**src/rtl/rf_pkg.sv**
```systemverilog
// Shared definitions for the parametrised register file: state encoding,
// default sizing constants and the hardwired-zero register address.
package rf_pkg;

    typedef enum logic {
        RF_INIT = 1'b0,
        RF_RUN  = 1'b1
    } rf_state_e;

    localparam int RF_XLEN_DEF  = 32;
    localparam int RF_NREGS_DEF = 32;
    localparam int ADDR_ZERO    = 0;

endpackage

```
**src/rtl/rf_scoreboard.sv**
```systemverilog
// Pending-writeback scoreboard: one bit per register, a new load's set
// beats a same-cycle completing write's clear, and x0 is never pending.
module rf_scoreboard
    import rf_pkg::*;
#(
    parameter int NREGS = RF_NREGS_DEF,
    localparam int AW   = $clog2(NREGS)
) (
    input  logic          clock,
    input  logic          reset,
    input  logic          pend_set,
    input  logic [AW-1:0] pend_addr,
    input  logic          we,
    input  logic [AW-1:0] wr_addr,
    input  logic [AW-1:0] rs1_addr,
    input  logic [AW-1:0] rs2_addr,
    output logic          pend_hit1,
    output logic          pend_hit2
);

    logic [NREGS-1:0] pend_q;
    logic [NREGS-1:0] pend_d;

    // Clear is applied first so that a set to the same address overrides it.
    always_comb begin
        pend_d = pend_q;
        if (we && (wr_addr != AW'(ADDR_ZERO))) begin
            pend_d[wr_addr] = 1'b0;
        end
        if (pend_set && (pend_addr != AW'(ADDR_ZERO))) begin
            pend_d[pend_addr] = 1'b1;
        end
    end

    always_ff @(posedge clock) begin
        if (reset) begin
            pend_q <= '0;
        end else begin
            pend_q <= pend_d;
        end
    end

    assign pend_hit1 = (rs1_addr != AW'(ADDR_ZERO)) && pend_q[rs1_addr];
    assign pend_hit2 = (rs2_addr != AW'(ADDR_ZERO)) && pend_q[rs2_addr];

endmodule

```
**src/rtl/banco_registradores_param.sv**
```systemverilog
// Parametrised register file with post-reset init engine, hardwired x0 and a
// load-use scoreboard. Define RF_BYPASS_EN to enable write-through forwarding.
module banco_registradores_param
    import rf_pkg::*;
#(
    parameter int  XLEN       = RF_XLEN_DEF,
    parameter int  NREGS      = RF_NREGS_DEF,
    parameter bit  INIT_INDEX = 1'b1,
    localparam int AW         = $clog2(NREGS)
) (
    input  logic            clock,
    input  logic            reset,
    input  logic [AW-1:0]   rs1_addr,
    input  logic [AW-1:0]   rs2_addr,
    output logic [XLEN-1:0] rs1_data,
    output logic [XLEN-1:0] rs2_data,
    input  logic            we,
    input  logic [AW-1:0]   wr_addr,
    input  logic [XLEN-1:0] wr_data,
    input  logic            pend_set,
    input  logic [AW-1:0]   pend_addr,
    output logic            hazard,
    output logic            ready
);

    rf_state_e       state_q, state_d;
    logic [AW-1:0]   cnt_q, cnt_d;
    logic [XLEN-1:0] rf_q [NREGS];
    logic [XLEN-1:0] init_val;
    logic            run;
    logic            we_run;
    logic            pend_set_run;
    logic            wr_hit1, wr_hit2;
    logic            pend_hit1, pend_hit2;

    assign run          = (state_q == RF_RUN);
    assign we_run       = we && run;
    assign pend_set_run = pend_set && run;
    assign init_val     = INIT_INDEX ? XLEN'(cnt_q) : '0;

    always_ff @(posedge clock) begin
        if (reset) begin
            state_q <= RF_INIT;
            cnt_q   <= '0;
        end else begin
            state_q <= state_d;
            cnt_q   <= cnt_d;
        end
    end

    always_comb begin
        state_d = state_q;
        cnt_d   = cnt_q;
        if (state_q == RF_INIT) begin
            cnt_d = cnt_q + 1'b1;
            if (cnt_q == AW'(NREGS - 1)) begin
                state_d = RF_RUN;
            end
        end
    end

    // The array has no reset; the init engine owns it until RUN.
    always_ff @(posedge clock) begin
        if (!reset) begin
            if (state_q == RF_INIT) begin
                rf_q[cnt_q] <= init_val;
            end else if (we && (wr_addr != AW'(ADDR_ZERO))) begin
                rf_q[wr_addr] <= wr_data;
            end
        end
    end

    assign wr_hit1 = we_run && (wr_addr == rs1_addr) && (wr_addr != AW'(ADDR_ZERO));
    assign wr_hit2 = we_run && (wr_addr == rs2_addr) && (wr_addr != AW'(ADDR_ZERO));

    always_comb begin
        rs1_data = '0;
        rs2_data = '0;
        if (rs1_addr != AW'(ADDR_ZERO)) begin
            rs1_data = rf_q[rs1_addr];
        end
        if (rs2_addr != AW'(ADDR_ZERO)) begin
            rs2_data = rf_q[rs2_addr];
        end
`ifdef RF_BYPASS_EN
        if (wr_hit1) begin
            rs1_data = wr_data;
        end
        if (wr_hit2) begin
            rs2_data = wr_data;
        end
`endif
    end

    rf_scoreboard #(
        .NREGS (NREGS)
    ) u_scoreboard (
        .clock     (clock),
        .reset     (reset),
        .pend_set  (pend_set_run),
        .pend_addr (pend_addr),
        .we        (we_run),
        .wr_addr   (wr_addr),
        .rs1_addr  (rs1_addr),
        .rs2_addr  (rs2_addr),
        .pend_hit1 (pend_hit1),
        .pend_hit2 (pend_hit2)
    );

    // Without forwarding, a source being written this cycle must also stall.
    always_comb begin
        hazard = 1'b1;
        if (run) begin
`ifdef RF_BYPASS_EN
            hazard = (pend_hit1 && !wr_hit1) || (pend_hit2 && !wr_hit2);
`else
            hazard = (pend_hit1 && !wr_hit1) || (pend_hit2 && !wr_hit2) ||
                     wr_hit1 || wr_hit2;
`endif
        end
    end

    assign ready = run;

endmodule

```
**config.mk**
```make
export PLATFORM = asap7
export DESIGN_NAME = banco_registradores_param
export DESIGN_NICKNAME = d
export VERILOG_FILES = /design/src/rtl/rf_pkg.sv /design/src/rtl/rf_scoreboard.sv /design/src/rtl/banco_registradores_param.sv
export SDC_FILE = /design/constraint.sdc
export NUM_CORES = 1
export LEC_CHECK = 0
export ABC_AREA = 1
export BUFFER_PORTS_ARGS = -buffer_cell BUFx4_ASAP7_75t_R
export CORE_MARGIN = 3
export CORE_UTILIZATION = 64
export CORNER = WC
export DETAILED_ROUTE_END_ITERATION = 8
export MAX_ROUTING_LAYER = M5
export PLACE_DENSITY = 0.83
export SYNTH_ARGS = -nofsm -noshare
export SYNTH_HDL_FRONTEND = slang
export SYNTH_SLANG_ARGS = --single-unit
```
**constraint.sdc**
```tcl
# times in ps, capacitances in fF
create_clock -name clock -period 620 [get_ports clock]
set_input_delay 62 -clock clock [delete_from_list [all_inputs] [get_ports clock]]
set_output_delay 62 -clock clock [all_outputs]
set_load 1 [all_outputs]
```
==> impl_results.md, run 1 <==
* Status: completed
* Die Y at 45.3 microns
* Post-Synthesis Cells at 7,878
* Worst setup margin at 9.42 ps
* Vias at 80,700
* Synth Area per Inst at 0.126 sq um
* Slew @ Worst Pin at 264 ps
* Worst-Skew Late Latency at 168 ps
* Setup CP Type: reg2reg
* DRT Pass-1 Iters at 5
* Detail Route Antenna Nets at 0
* Dpl ws at -2.23 ps
* HP Class: in2reg
* Num ports at 122
* M3 WL at 14,700 microns
* Clk sink count at 1,061
* Highest clock rate at 1.64 GHz
* Dpl hpwl at 20,100 microns
* Top routing layer in use: M5
* Final hold vios at 0
* Fin. max-slew vios at 0
* Drc violations at 0
* Core Util, Final at 68.0%
* Tcrit/Tclk final at 98.5%
* Row count at 144
* RR Endpoint: rf_q[11][17]
* Register area share after synthesis at 31.3%
* Mapped cell area at 989 sq um
* Nets at 7,877
* Final WL at 30,900 microns
* Clk_skew at 16.9 ps
* Vias per inst at 9.81
* Vias in the first global route at 68,900
* Period minus WS final at 611 ps
* Most area-consuming cells after synthesis: DFFHQNx1, OAI21x1, OA21x2
* Pwr per Cell Area at 3270 nW/um^2
* Post-synthesis cell type count at 37
* Cts bufs inserted at 59
* Warning count from the yosys run at 1
* # setup viols final at 0
* 1st-iter DRT viols at 1,741
* Clock transition at path regs at 25 ps
* Antenna cells at 0
* Setup crit end: rf_q[11][17]
* Slew headroom at 17.6%
* Post-synth top area cell: DFFHQNx1
* R2R depth at 13
* Initial Utilization at 64.8%
* M2 WL at 8480 microns
* CTS root buffer: BUFx8
* Crit. End Element: flop
* Largest net degree at the start of global routing at 86
* Leakage at 12,900 nW
* Worst setup startpoint: ready
* Grt ovf at 0
* Syn Nets at 7,934
* Worst Path Arrival at 743 ps
* Global-route wire length before repair at 44,000 microns
* CTS H-tree lvls at 2
* Core footprint at 1530 sq um
* Worst Path Required at 752 ps
* Non-filler cells in the finished layout at 8,228
* CTS tree: built
* Port buffer count at 121
* Routed len/inst at 3.75 microns
* Worst reg2reg startpoint: ready
* Cells after DPL at 8,064
* Final Total Pwr at 0.00340 W
* FF+latch count, synth at 1,061
* Die area at 2050 sq um
* Fin Hold WS at 6.02 ps
* Chip Width at 45.3 microns
* Reg-to-reg slack, setup at 9 ps
* Area growth, synth to finish at 4.99%
* Fraction of layout cells with a size suffix above 1 at 20.6%
* Worst Setup Start Kind: flop
* GPL Wtd Cong at 0.705
* Synth top area share at 31.3%
* Clk buf depth at 3
* Max-cap violations at 0
* M4 WL at 6670 microns
* VDD IR max at 0.00236 V
* CP max FO at 15
* Tot GR Track Use at 22.5%
[power by group]
group	total [W]	internal, W	leakage, nW	switching [W]
Combinational	0.000556	0.000203	9660	0.000343
Clock	0.00123	0.000642	528	0.000588
Sequential	0.00161	0.00161	2670	0.00000322
Total	0.00340	0.00245	12900	0.000934
[cells by family after synthesis]
group | share of synthesized area, %
buf+inv | 11.5
simple gates | 6.91
xor+xnor | 0.162
flops | 31.3
compound gates | 50.2
[metrics by stage]
step	setup TNS (ps)	area, sq um
after floorplan	0	989
after global placement	0	1010
after detailed placement	-6.54	1010
after CTS	0	1030
after global routing	-23.3	1040
final	0	1040
[routing by layer]
layer  vias up  track usage (%)
M1       27000                -
M2       43600             39.4
M3        9353             35.5
M4         831             6.09
M5           0             2.97
M6           0                -
M7           -                -
[synth_stat cells (all sizes together)]
cell type and number:
XNOR2 6, OAI21 2216, DFFHQN 1061, OR4 1, NOR2 279, NAND3 113
AND3 61, OR3 8, AOI221 280, AND4 5, AO21 711, NAND2 157
AO221 150, AO22 2, OA21 670, OA22 5, NOR3 8, AOI21 107
XOR2 4, AOI211 81, AND2 14, AOI22 2, INV 1099, OR2 1
BUF 837
[cells in the final DEF (no fill, tap or decap), types with 114 or more instances in the layout]
cell type / count
NOR2x1: 274
OAI21x1: 2216
BUFx4: 114
AO21x1: 711
AOI221x1: 280
INVx1: 1049
OA21x2: 670
DFFHQNx1: 1061
BUFx6f: 206
AO221x1: 150
BUFx2: 219
NAND2x1: 129
BUFx3: 114
[registers in the layout, indices dropped and copies added, names as in the netlist]
signal and flops:
rf_q 1024, u_scoreboard.pend_q 31, ready 1, cnt_q 5
[area by class of cell]
type	instances	area, sq um
multi-input cells	4881	567
inverters	1099	49.2
fillers	7307	488
well taps	361	10.5
clock inverters	13	1.39
repair buffers	719	76.9
flip-flops and latches	1061	309
clock buffers	94	23.9
[repair_timing]
item / in CTS / in global routing
setup buffers: 1 / 20
setup endpoints to repair: 10 / 700
hold buffers: 36 / 0
gates resized for setup: 1 / 46
hold endpoints to repair: 76 / 0
pin swaps: 2 / 4
[critical path, stage by stage, from the launching register on]
cell      delay, ps
DFFHQNx1        102
INVx4            19
NAND2x1          19
INVx1            24
OAI21x1          42
BUFx3            47
OAI21x1          42
NAND2x2          38
NAND2x2          42
BUFx12f          43
BUFx6f           41
BUFx6f           52
OAI21x1          26
OAI21x1          16
[worst min-delay path by stage]
stage	start	to	slack (ps)	depth (start not counted)
after floorplan	rf_q[0][11]	rf_q[0][11]	78	1
after global placement	rf_q[0][26]	rf_q[0][26]	80	1
final	wr_data[29]	rf_q[3][29]	6	4
after CTS	wr_data[29]	rf_q[3][29]	0.3	4
after global routing	wr_data[29]	rf_q[3][29]	0.7	4
after detailed placement	rf_q[0][5]	rf_q[0][5]	80	1
Note: power is estimated with default switching activity, not from simulation.
==> run 2: changes to the inputs <==
REMOVE_ABC_BUFFERS = 1   (was unset)
==> run 2 against run 1 <==
Compared with the run above:
- worst setup slack better by 1.9 ps
- critical path depth down 4
- design area down 0.48%
- first-iteration DRC count down 2.3%
- sequential share of layout area up 0.14 points
- wire length down 1.6%
==> impl_results.md, run 2 (same netlist as run 1, synthesis figures left out) <==
* Status: completed
* Row count at 144 (unchanged)
* Grt ovf at 0 (unchanged)
* Port buffer count at 121 (unchanged)
* GRT busiest layer: M2
* Fin. max-slew vios at 0 (unchanged)
* Filler instances at 7,362 (+0.75%)
* Worst reg2reg startpoint: ready
* Tcrit/Tclk final at 98.2% (-0.31 points)
* Final hold vios at 0 (unchanged)
* Dpl hpwl at 19,400 microns (-3.1%)
* Vias in the first global route at 68,200 (-1.1%)
* Chip Width at 45.3 microns (unchanged)
* DRT Pass-1 Iters at 6 (+1)
* Cells after DPL at 8,018 (-0.57%)
* RR Endpoint: rf_q[1][20]
* Dpl ws at -4.37 ps (-2.14 ps)
* Largest register FFs at 1,024 (unchanged)
* Largest Register: rf_q
* Cts bufs inserted at 61 (+3.4%)
* Max-cap violations at 0 (unchanged)
* Clk buf depth at 3 (unchanged)
* Largest net degree at the start of global routing at 86 (unchanged)
* Fin Hold WS at 10.7 ps (+4.66 ps)
* Worst-Skew Late Latency at 165 ps (-2 ps)
* Hold Path Stages at 4 (unchanged)
* Reg-to-reg slack, setup at 11 ps (+2 ps)
* CP max FO at 28 (+13)
* M3 Track Usage GR at 35.3% (-0.21 points)
* GPL Wtd Cong at 0.691 (-1.9%)
* Final WL at 30,400 microns (-1.6%)
* Pwr per Cell Area at 3320 nW/um^2 (+1.3%)
* CTS tree: built
* Slew @ Worst Pin at 286 ps (+22.5 ps)
* GRT M2 Usage at 37.3% (-2.1 points)
* Clock transition at path regs at 25 ps (about the same)
* R2R depth at 9 (-4)
* Global-route wire length before repair at 43,200 microns (-1.9%)
* Crit. End Element: flop
* Worst Setup Start Kind: flop
* Routed len/inst at 3.71 microns (-0.97%)
* Core footprint at 1530 sq um (unchanged)
* HP Class: in2reg
* Highest clock rate at 1.64 GHz (+0.32%)
* CTS root buffer: BUFx8
* Leakage at 12,700 nW (-1.6%)
* Worst setup margin at 11.3 ps (+1.92 ps)
* Commonest cells after routing, fill and taps aside: OAI21x1, DFFHQNx1, INVx1
* VDD IR max at 0.00226 V (-4.2%)
* Leading cell type in the layout, fill and taps excluded: OAI21x1
* Core Util, Final at 67.7% (-0.33 points)
* 1st-iter DRT viols at 1,701 (-2.3%)
* Period minus WS final at 609 ps (-1.92 ps)
* Drc violations at 0 (unchanged)
* Largest registers: rf_q: 1024 flops, u_scoreboard.pend_q: 31 flops, cnt_q: 5 flops
* Antenna cells at 0 (unchanged)
* Nets at 7,827 (-0.63%)
* Vias at 79,400 (-1.7%)
* Worst Path Required at 749 ps (-3 ps)
* Die area at 2050 sq um (unchanged)
* Slew headroom at 10.5% (-7.0 points)
* Worst Path Arrival at 738 ps (-5 ps)
* # setup viols final at 0 (unchanged)
* Die Y at 45.3 microns (unchanged)
* CTS H-tree lvls at 2 (unchanged)
* Non-filler cells in the finished layout at 8,178 (-0.61%)
* Detail Route Antenna Nets at 0 (unchanged)
* Min-Delay Endpoint: cnt_q[0]
* Total Neg Setup Slack at 0 ps (unchanged)
* Setup CP Type: reg2reg
* Area occupied by multi-input gates at 566 sq um (-0.12%)
* Clk sink count at 1,061 (unchanged)
* GR Util M4 at 6.74% (+0.65 points)
* Clk_skew at 18.1 ps (+1.19 ps)
* Vias per inst at 9.70 (-1.1%)
* Num ports at 122 (unchanged)
* Worst Min Path Start: reset
* Tot GR Track Use at 22.1% (-0.38 points)
* Initial Utilization at 64.8% (unchanged)
* Area growth, synth to finish at 4.48%
* Register area at 309 sq um (unchanged)
* Fraction of layout cells with a size suffix above 1 at 20.1% (-0.56 points)
## run 2: worst max-delay path, cell delays in order (launching register included)
cell and delay (ps):
DFFHQNx1 103, INVx4 19, NAND2x1 22, AOI21x1 25, BUFx6f 42, BUFx5 57, AND3x1 103, INVx2 23
BUFx3 86, OAI21x1 38
## run 2: power breakdown
group          total [W]  switching, W  internal (W)
clock            0.00126      0.000600      0.000663
combinational   0.000550      0.000340      0.000200
sequential       0.00161    0.00000305       0.00161
## run 2: timing repair
action                                  4_1_cts  5_1_grt
hold endpoints to repair                     90        0
setup buffers                                 0        6
endpoints found under the setup margin        0      448
hold buffers                                 45        0
gates resized for setup                       0       16
## run 2: worst max path at each step
stage,from,endpoint,cells past startpoint
floorplan,rs2_addr[0],rs2_data[19],7
global placement,wr_addr[4],rf_q[16][12],10
detailed placement,wr_addr[4],rf_q[16][12],10
CTS,ready,rf_q[23][20],12
global route,ready,rf_q[6][20],9
finish,ready,rf_q[1][20],9
## run 2: layout make-up
type | instances | area share (%)
flip-flops and latches | 1061 | 29.9
inverters | 1099 | 4.76
multi-input cells | 4881 | 54.8
clock inverters | 18 | 0.282
repair buffers | 667 | 6.83
well taps | 361 | 1.02
clock buffers | 91 | 2.36
## run 2: stage by stage
stage | instance area (sq um) | total power, W
after floorplan | 924 | 0.00205
after global placement | 1000 | 0.00220
after detailed placement | 1000 | 0.00220
after CTS | 1030 | 0.00340
after global routing | 1030 | 0.00347
final | 1030 | 0.00343
## run 2: routing by layer
layer	part of all wire, %	vias up	routed length (microns)
M1	-	26900	-
M2	27	42600	8220
M3	48	8992	14600
M4	22	855	6540
M5	3.3	0	1010
M6	0	0	0
M7	0	-	0
==> run 3: changes to the inputs <==
ABC_AREA = unset   (was 1)
CORE_UTILIZATION = 63   (was 64)
PLACE_DENSITY = 0.82   (was 0.83)
==> run 3 against run 2 <==
Compared with the run above:
- the run now ends with setup timing unresolved
- global-route usage fell by 2.9 points
- power rose by 19%
- via count shrank 7.0%
==> impl_results.md, run 3 <==
* Status: finished, violations left
* Failing checks: setup timing
* Worst setup margin at -12.6 ps (-23.9 ps)
* Filler instances at 7,132 (-3.1%)
* Num ports at 122 (unchanged)
* Comb power frac at 22.6% (+6.5 points)
* M3 WL at 12,400 microns (-15%)
* Register area at 309 sq um (unchanged)
* Clk sink count at 1,061 (unchanged)
* Dpl hpwl at 16,400 microns (-15%)
* Highest clock rate at 1.58 GHz (-3.8%)
* Detail Route Antenna Nets at 0 (unchanged)
* Final WL at 25,500 microns (-16%)
* Count leader, synth: NAND2x1
* Period minus WS final at 633 ps (+23.9 ps)
* Vias at 73,800 (-7.0%)
* Warning count from the yosys run at 1 (unchanged)
* 1st-iter DRT viols at 2,350 (+38%)
* Commonest cells after routing, fill and taps aside: NAND2x1, DFFHQNx1, OA211x2
* Chip Width at 44.0 microns (-2.8%)
* Largest net degree at the start of global routing at 74 (-14%)
* Register area share after synthesis at 33.9% (+2.6 points)
* # setup viols final at 5 (+5)
* Leakage at 12,800 nW (+0.95%)
* Main combinational cell family by area after synthesis: compound AO/OA/AOI/OAI gates
* Grt ovf at 0 (unchanged)
* Simple-Gate Fraction of Synth Area at 26.9% (+20 points)
* Largest Register: rf_q
* HP Class: in2reg
* Final hold vios at 0 (unchanged)
* Fin. max-slew vios at 0 (unchanged)
* Commonest cells post-synth: NAND2x1, DFFHQNx1, OA211x2
* Post-synthesis adder-cell area fraction at 0% (unchanged)
* Synth Area per Inst at 0.119 sq um (-5.3%)
* Post-synthesis compound-gate area fraction at 28.5% (-22 points)
* Nets at 7,908 (+1.0%)
* Core footprint at 1440 sq um (-5.9%)
* Clk buf depth at 3 (unchanged)
* Tcrit/Tclk final at 102% (+3.9 points)
* Most area-consuming cells after synthesis: DFFHQNx1, NAND2x1, OA211x2
* M2 WL at 7720 microns (-6.1%)
* Fraction of layout cells with a size suffix above 1 at 40.7% (+21 points)
* CTS root buffer: BUFx8
* P_int at 0.00297 W (+20%)
* Final Total Pwr at 0.00408 W (+19%)
* Drc violations at 0 (unchanged)
* Worst Path Required at 558 ps (-191 ps)
* Area growth, synth to finish at 5.92%
* CP max FO at 3 (-89%)
* Worst Setup Start Kind: flop
* DRT Pass-1 Iters at 4 (-2)
* Port buffer count at 121 (unchanged)
* Initial Utilization at 63.5% (-1.3 points)
* Area occupied by multi-input gates at 508 sq um (-10%)
* Xor/xnor share of the synthesized area at 0.229% (+0.066 points)
* Post-synthesis cell type count at 29 (-22%)
* Fraction of power spent switching nets at 26.8% (-0.75 points)
* Post-Synthesis Cells at 7,675 (-2.6%)
* Net switching power at 0.00109 W (+16%)
* CTS H-tree lvls at 2 (unchanged)
* Clock power share at 30.0% (-6.9 points)
* Post-synth top area cell: DFFHQNx1
* Worst-Skew Late Latency at 167 ps (about the same)
* Leading cell type in the layout, fill and taps excluded: NAND2x1
* Top_reg_cell synth: DFFHQNx1
* GPL Wtd Cong at 0.691 (about the same)
* Largest registers: rf_q: 1024 flops, u_scoreboard.pend_q: 31 flops, cnt_q: 5 flops
* Top routing layer in use: M5
* Cts bufs inserted at 59 (-3.3%)
* Die area at 1940 sq um (-5.5%)
* Ys async rst share at 0% (unchanged)
* Synth top area share at 33.9% (+2.6 points)
* Slew @ Worst Pin at 229 ps (-57.1 ps)
* Tot GR Track Use at 19.2% (-2.9 points)
* Clock transition at path regs at 26 ps (about the same)
* M4 WL at 4660 microns (-29%)
* Routed len/inst at 3.09 microns (-17%)
* Antenna cells at 0 (unchanged)
* Die Y at 44.0 microns (-2.8%)
* Largest register FFs at 1,024 (unchanged)
* Vias in the first global route at 62,300 (-8.6%)
* RSZ-0062 raised after global routing: true
* Row count at 140 (-2.8%)
* Setup CP Type: reg2out
* VDD IR max at 0.00499 V (+120%)
* Slew headroom at 28.4% (+18 points)
* Mapped cell area at 912 sq um (-7.8%)
* Global-route wire length before repair at 36,600 microns (-15%)
* Crit. End Element: output port
* Post-Place Cell Area at 913 sq um (-8.8%)
* Seq pwr share at 47.4% (+0.4 points)
* Final Instance Area at 966 sq um (-6.5%)
* Vias per inst at 8.95 (-7.8%)
* Worst Path Arrival at 571 ps (-167 ps)
* Pwr per Cell Area at 4220 nW/um^2 (+27%)
* FF+latch count, synth at 1,061 (unchanged)
* Clk_skew at 19.3 ps (+1.18 ps)
* CTS tree: built
* Max-cap violations at 0 (unchanged)
## run 3: per-stage QoR
step / util (%) / setup WS (ps) / cells / hold slack (ps) / setup TNS, ps
after global placement: 63.5 / -0.325 / 7800 / 80.2 / -0.608
after global routing: 67.2 / -34.2 / 8251 / 0.276 / -339
final: 67.2 / -12.6 / 8251 / 10.9 / -32.5
after detailed placement: 63.5 / -5.30 / 7800 / 80.3 / -74.8
after floorplan: - / -736 / 6885 / 53.3 / -309150
after CTS: 66.3 / -26.0 / 8078 / 1.07 / -118
## run 3: worst paths after layout
check	from	end	slack (ps)	depth (start not counted)
setup reg to reg	ready	rf_q[1][25]	26	9
hold reg to reg	rf_q[0][11]	rf_q[0][11]	81	1
setup / recovery	u_scoreboard.pend_q[31]	hazard	-13	7
hold / removal	reset	cnt_q[1]	11	4
## run 3: routing by layer
layer,up-vias,global-route usage (%)
M6,0,-
M2,39600,34.5
M7,-,-
M4,702,3.62
M5,0,2.35
M1,26500,-
M3,7131,31.1
## run 3: cell families (layout without fill, tap and decap cells)
logic type,Yosys count,in the layout
AOI/OAI and AO/OA,2431,2431
buffers and inverters,1384,1609
and+or+nand+nor,2786,2786
xor gates and xnor gates,13,13
DFF,1061,1061
## run 3: timing repair
item                       CTS  global route
pin swaps                  134           229
hold endpoints to repair    35             0
hold buffers                25             0
setup endpoints to repair   36            64
setup buffers              144           175
gates resized for setup     45            71
## run 3: worst max-delay path, cell delays in order (launching register included)
cell and delay (ps):
DFFHQNx1 98, NAND2x1 20, OA211x2 57, OR3x1 47, AND3x1 27, OA21x2 36
OR5x1 83, BUFx4f 36
## run 3: cell type report
cell class | instances | area share, %
Tap cell | 351 | 1.06
Sequential cell | 1061 | 32.0
Clock buffer | 83 | 2.36
Multi-Input combinational cell | 5230 | 52.5
Clock inverter | 26 | 0.329
Timing Repair Buffer | 906 | 8.96
Inverter | 594 | 2.72
## run 3: power by group through the flow
stage                     logic (W)  clock network (W)  registers, W
after floorplan            0.000623                  0       0.00199
after global routing       0.000950            0.00126       0.00194
final                      0.000920            0.00122       0.00193
after detailed placement   0.000822                  0       0.00200
after global placement     0.000813                  0       0.00200
after CTS                  0.000889            0.00122       0.00193
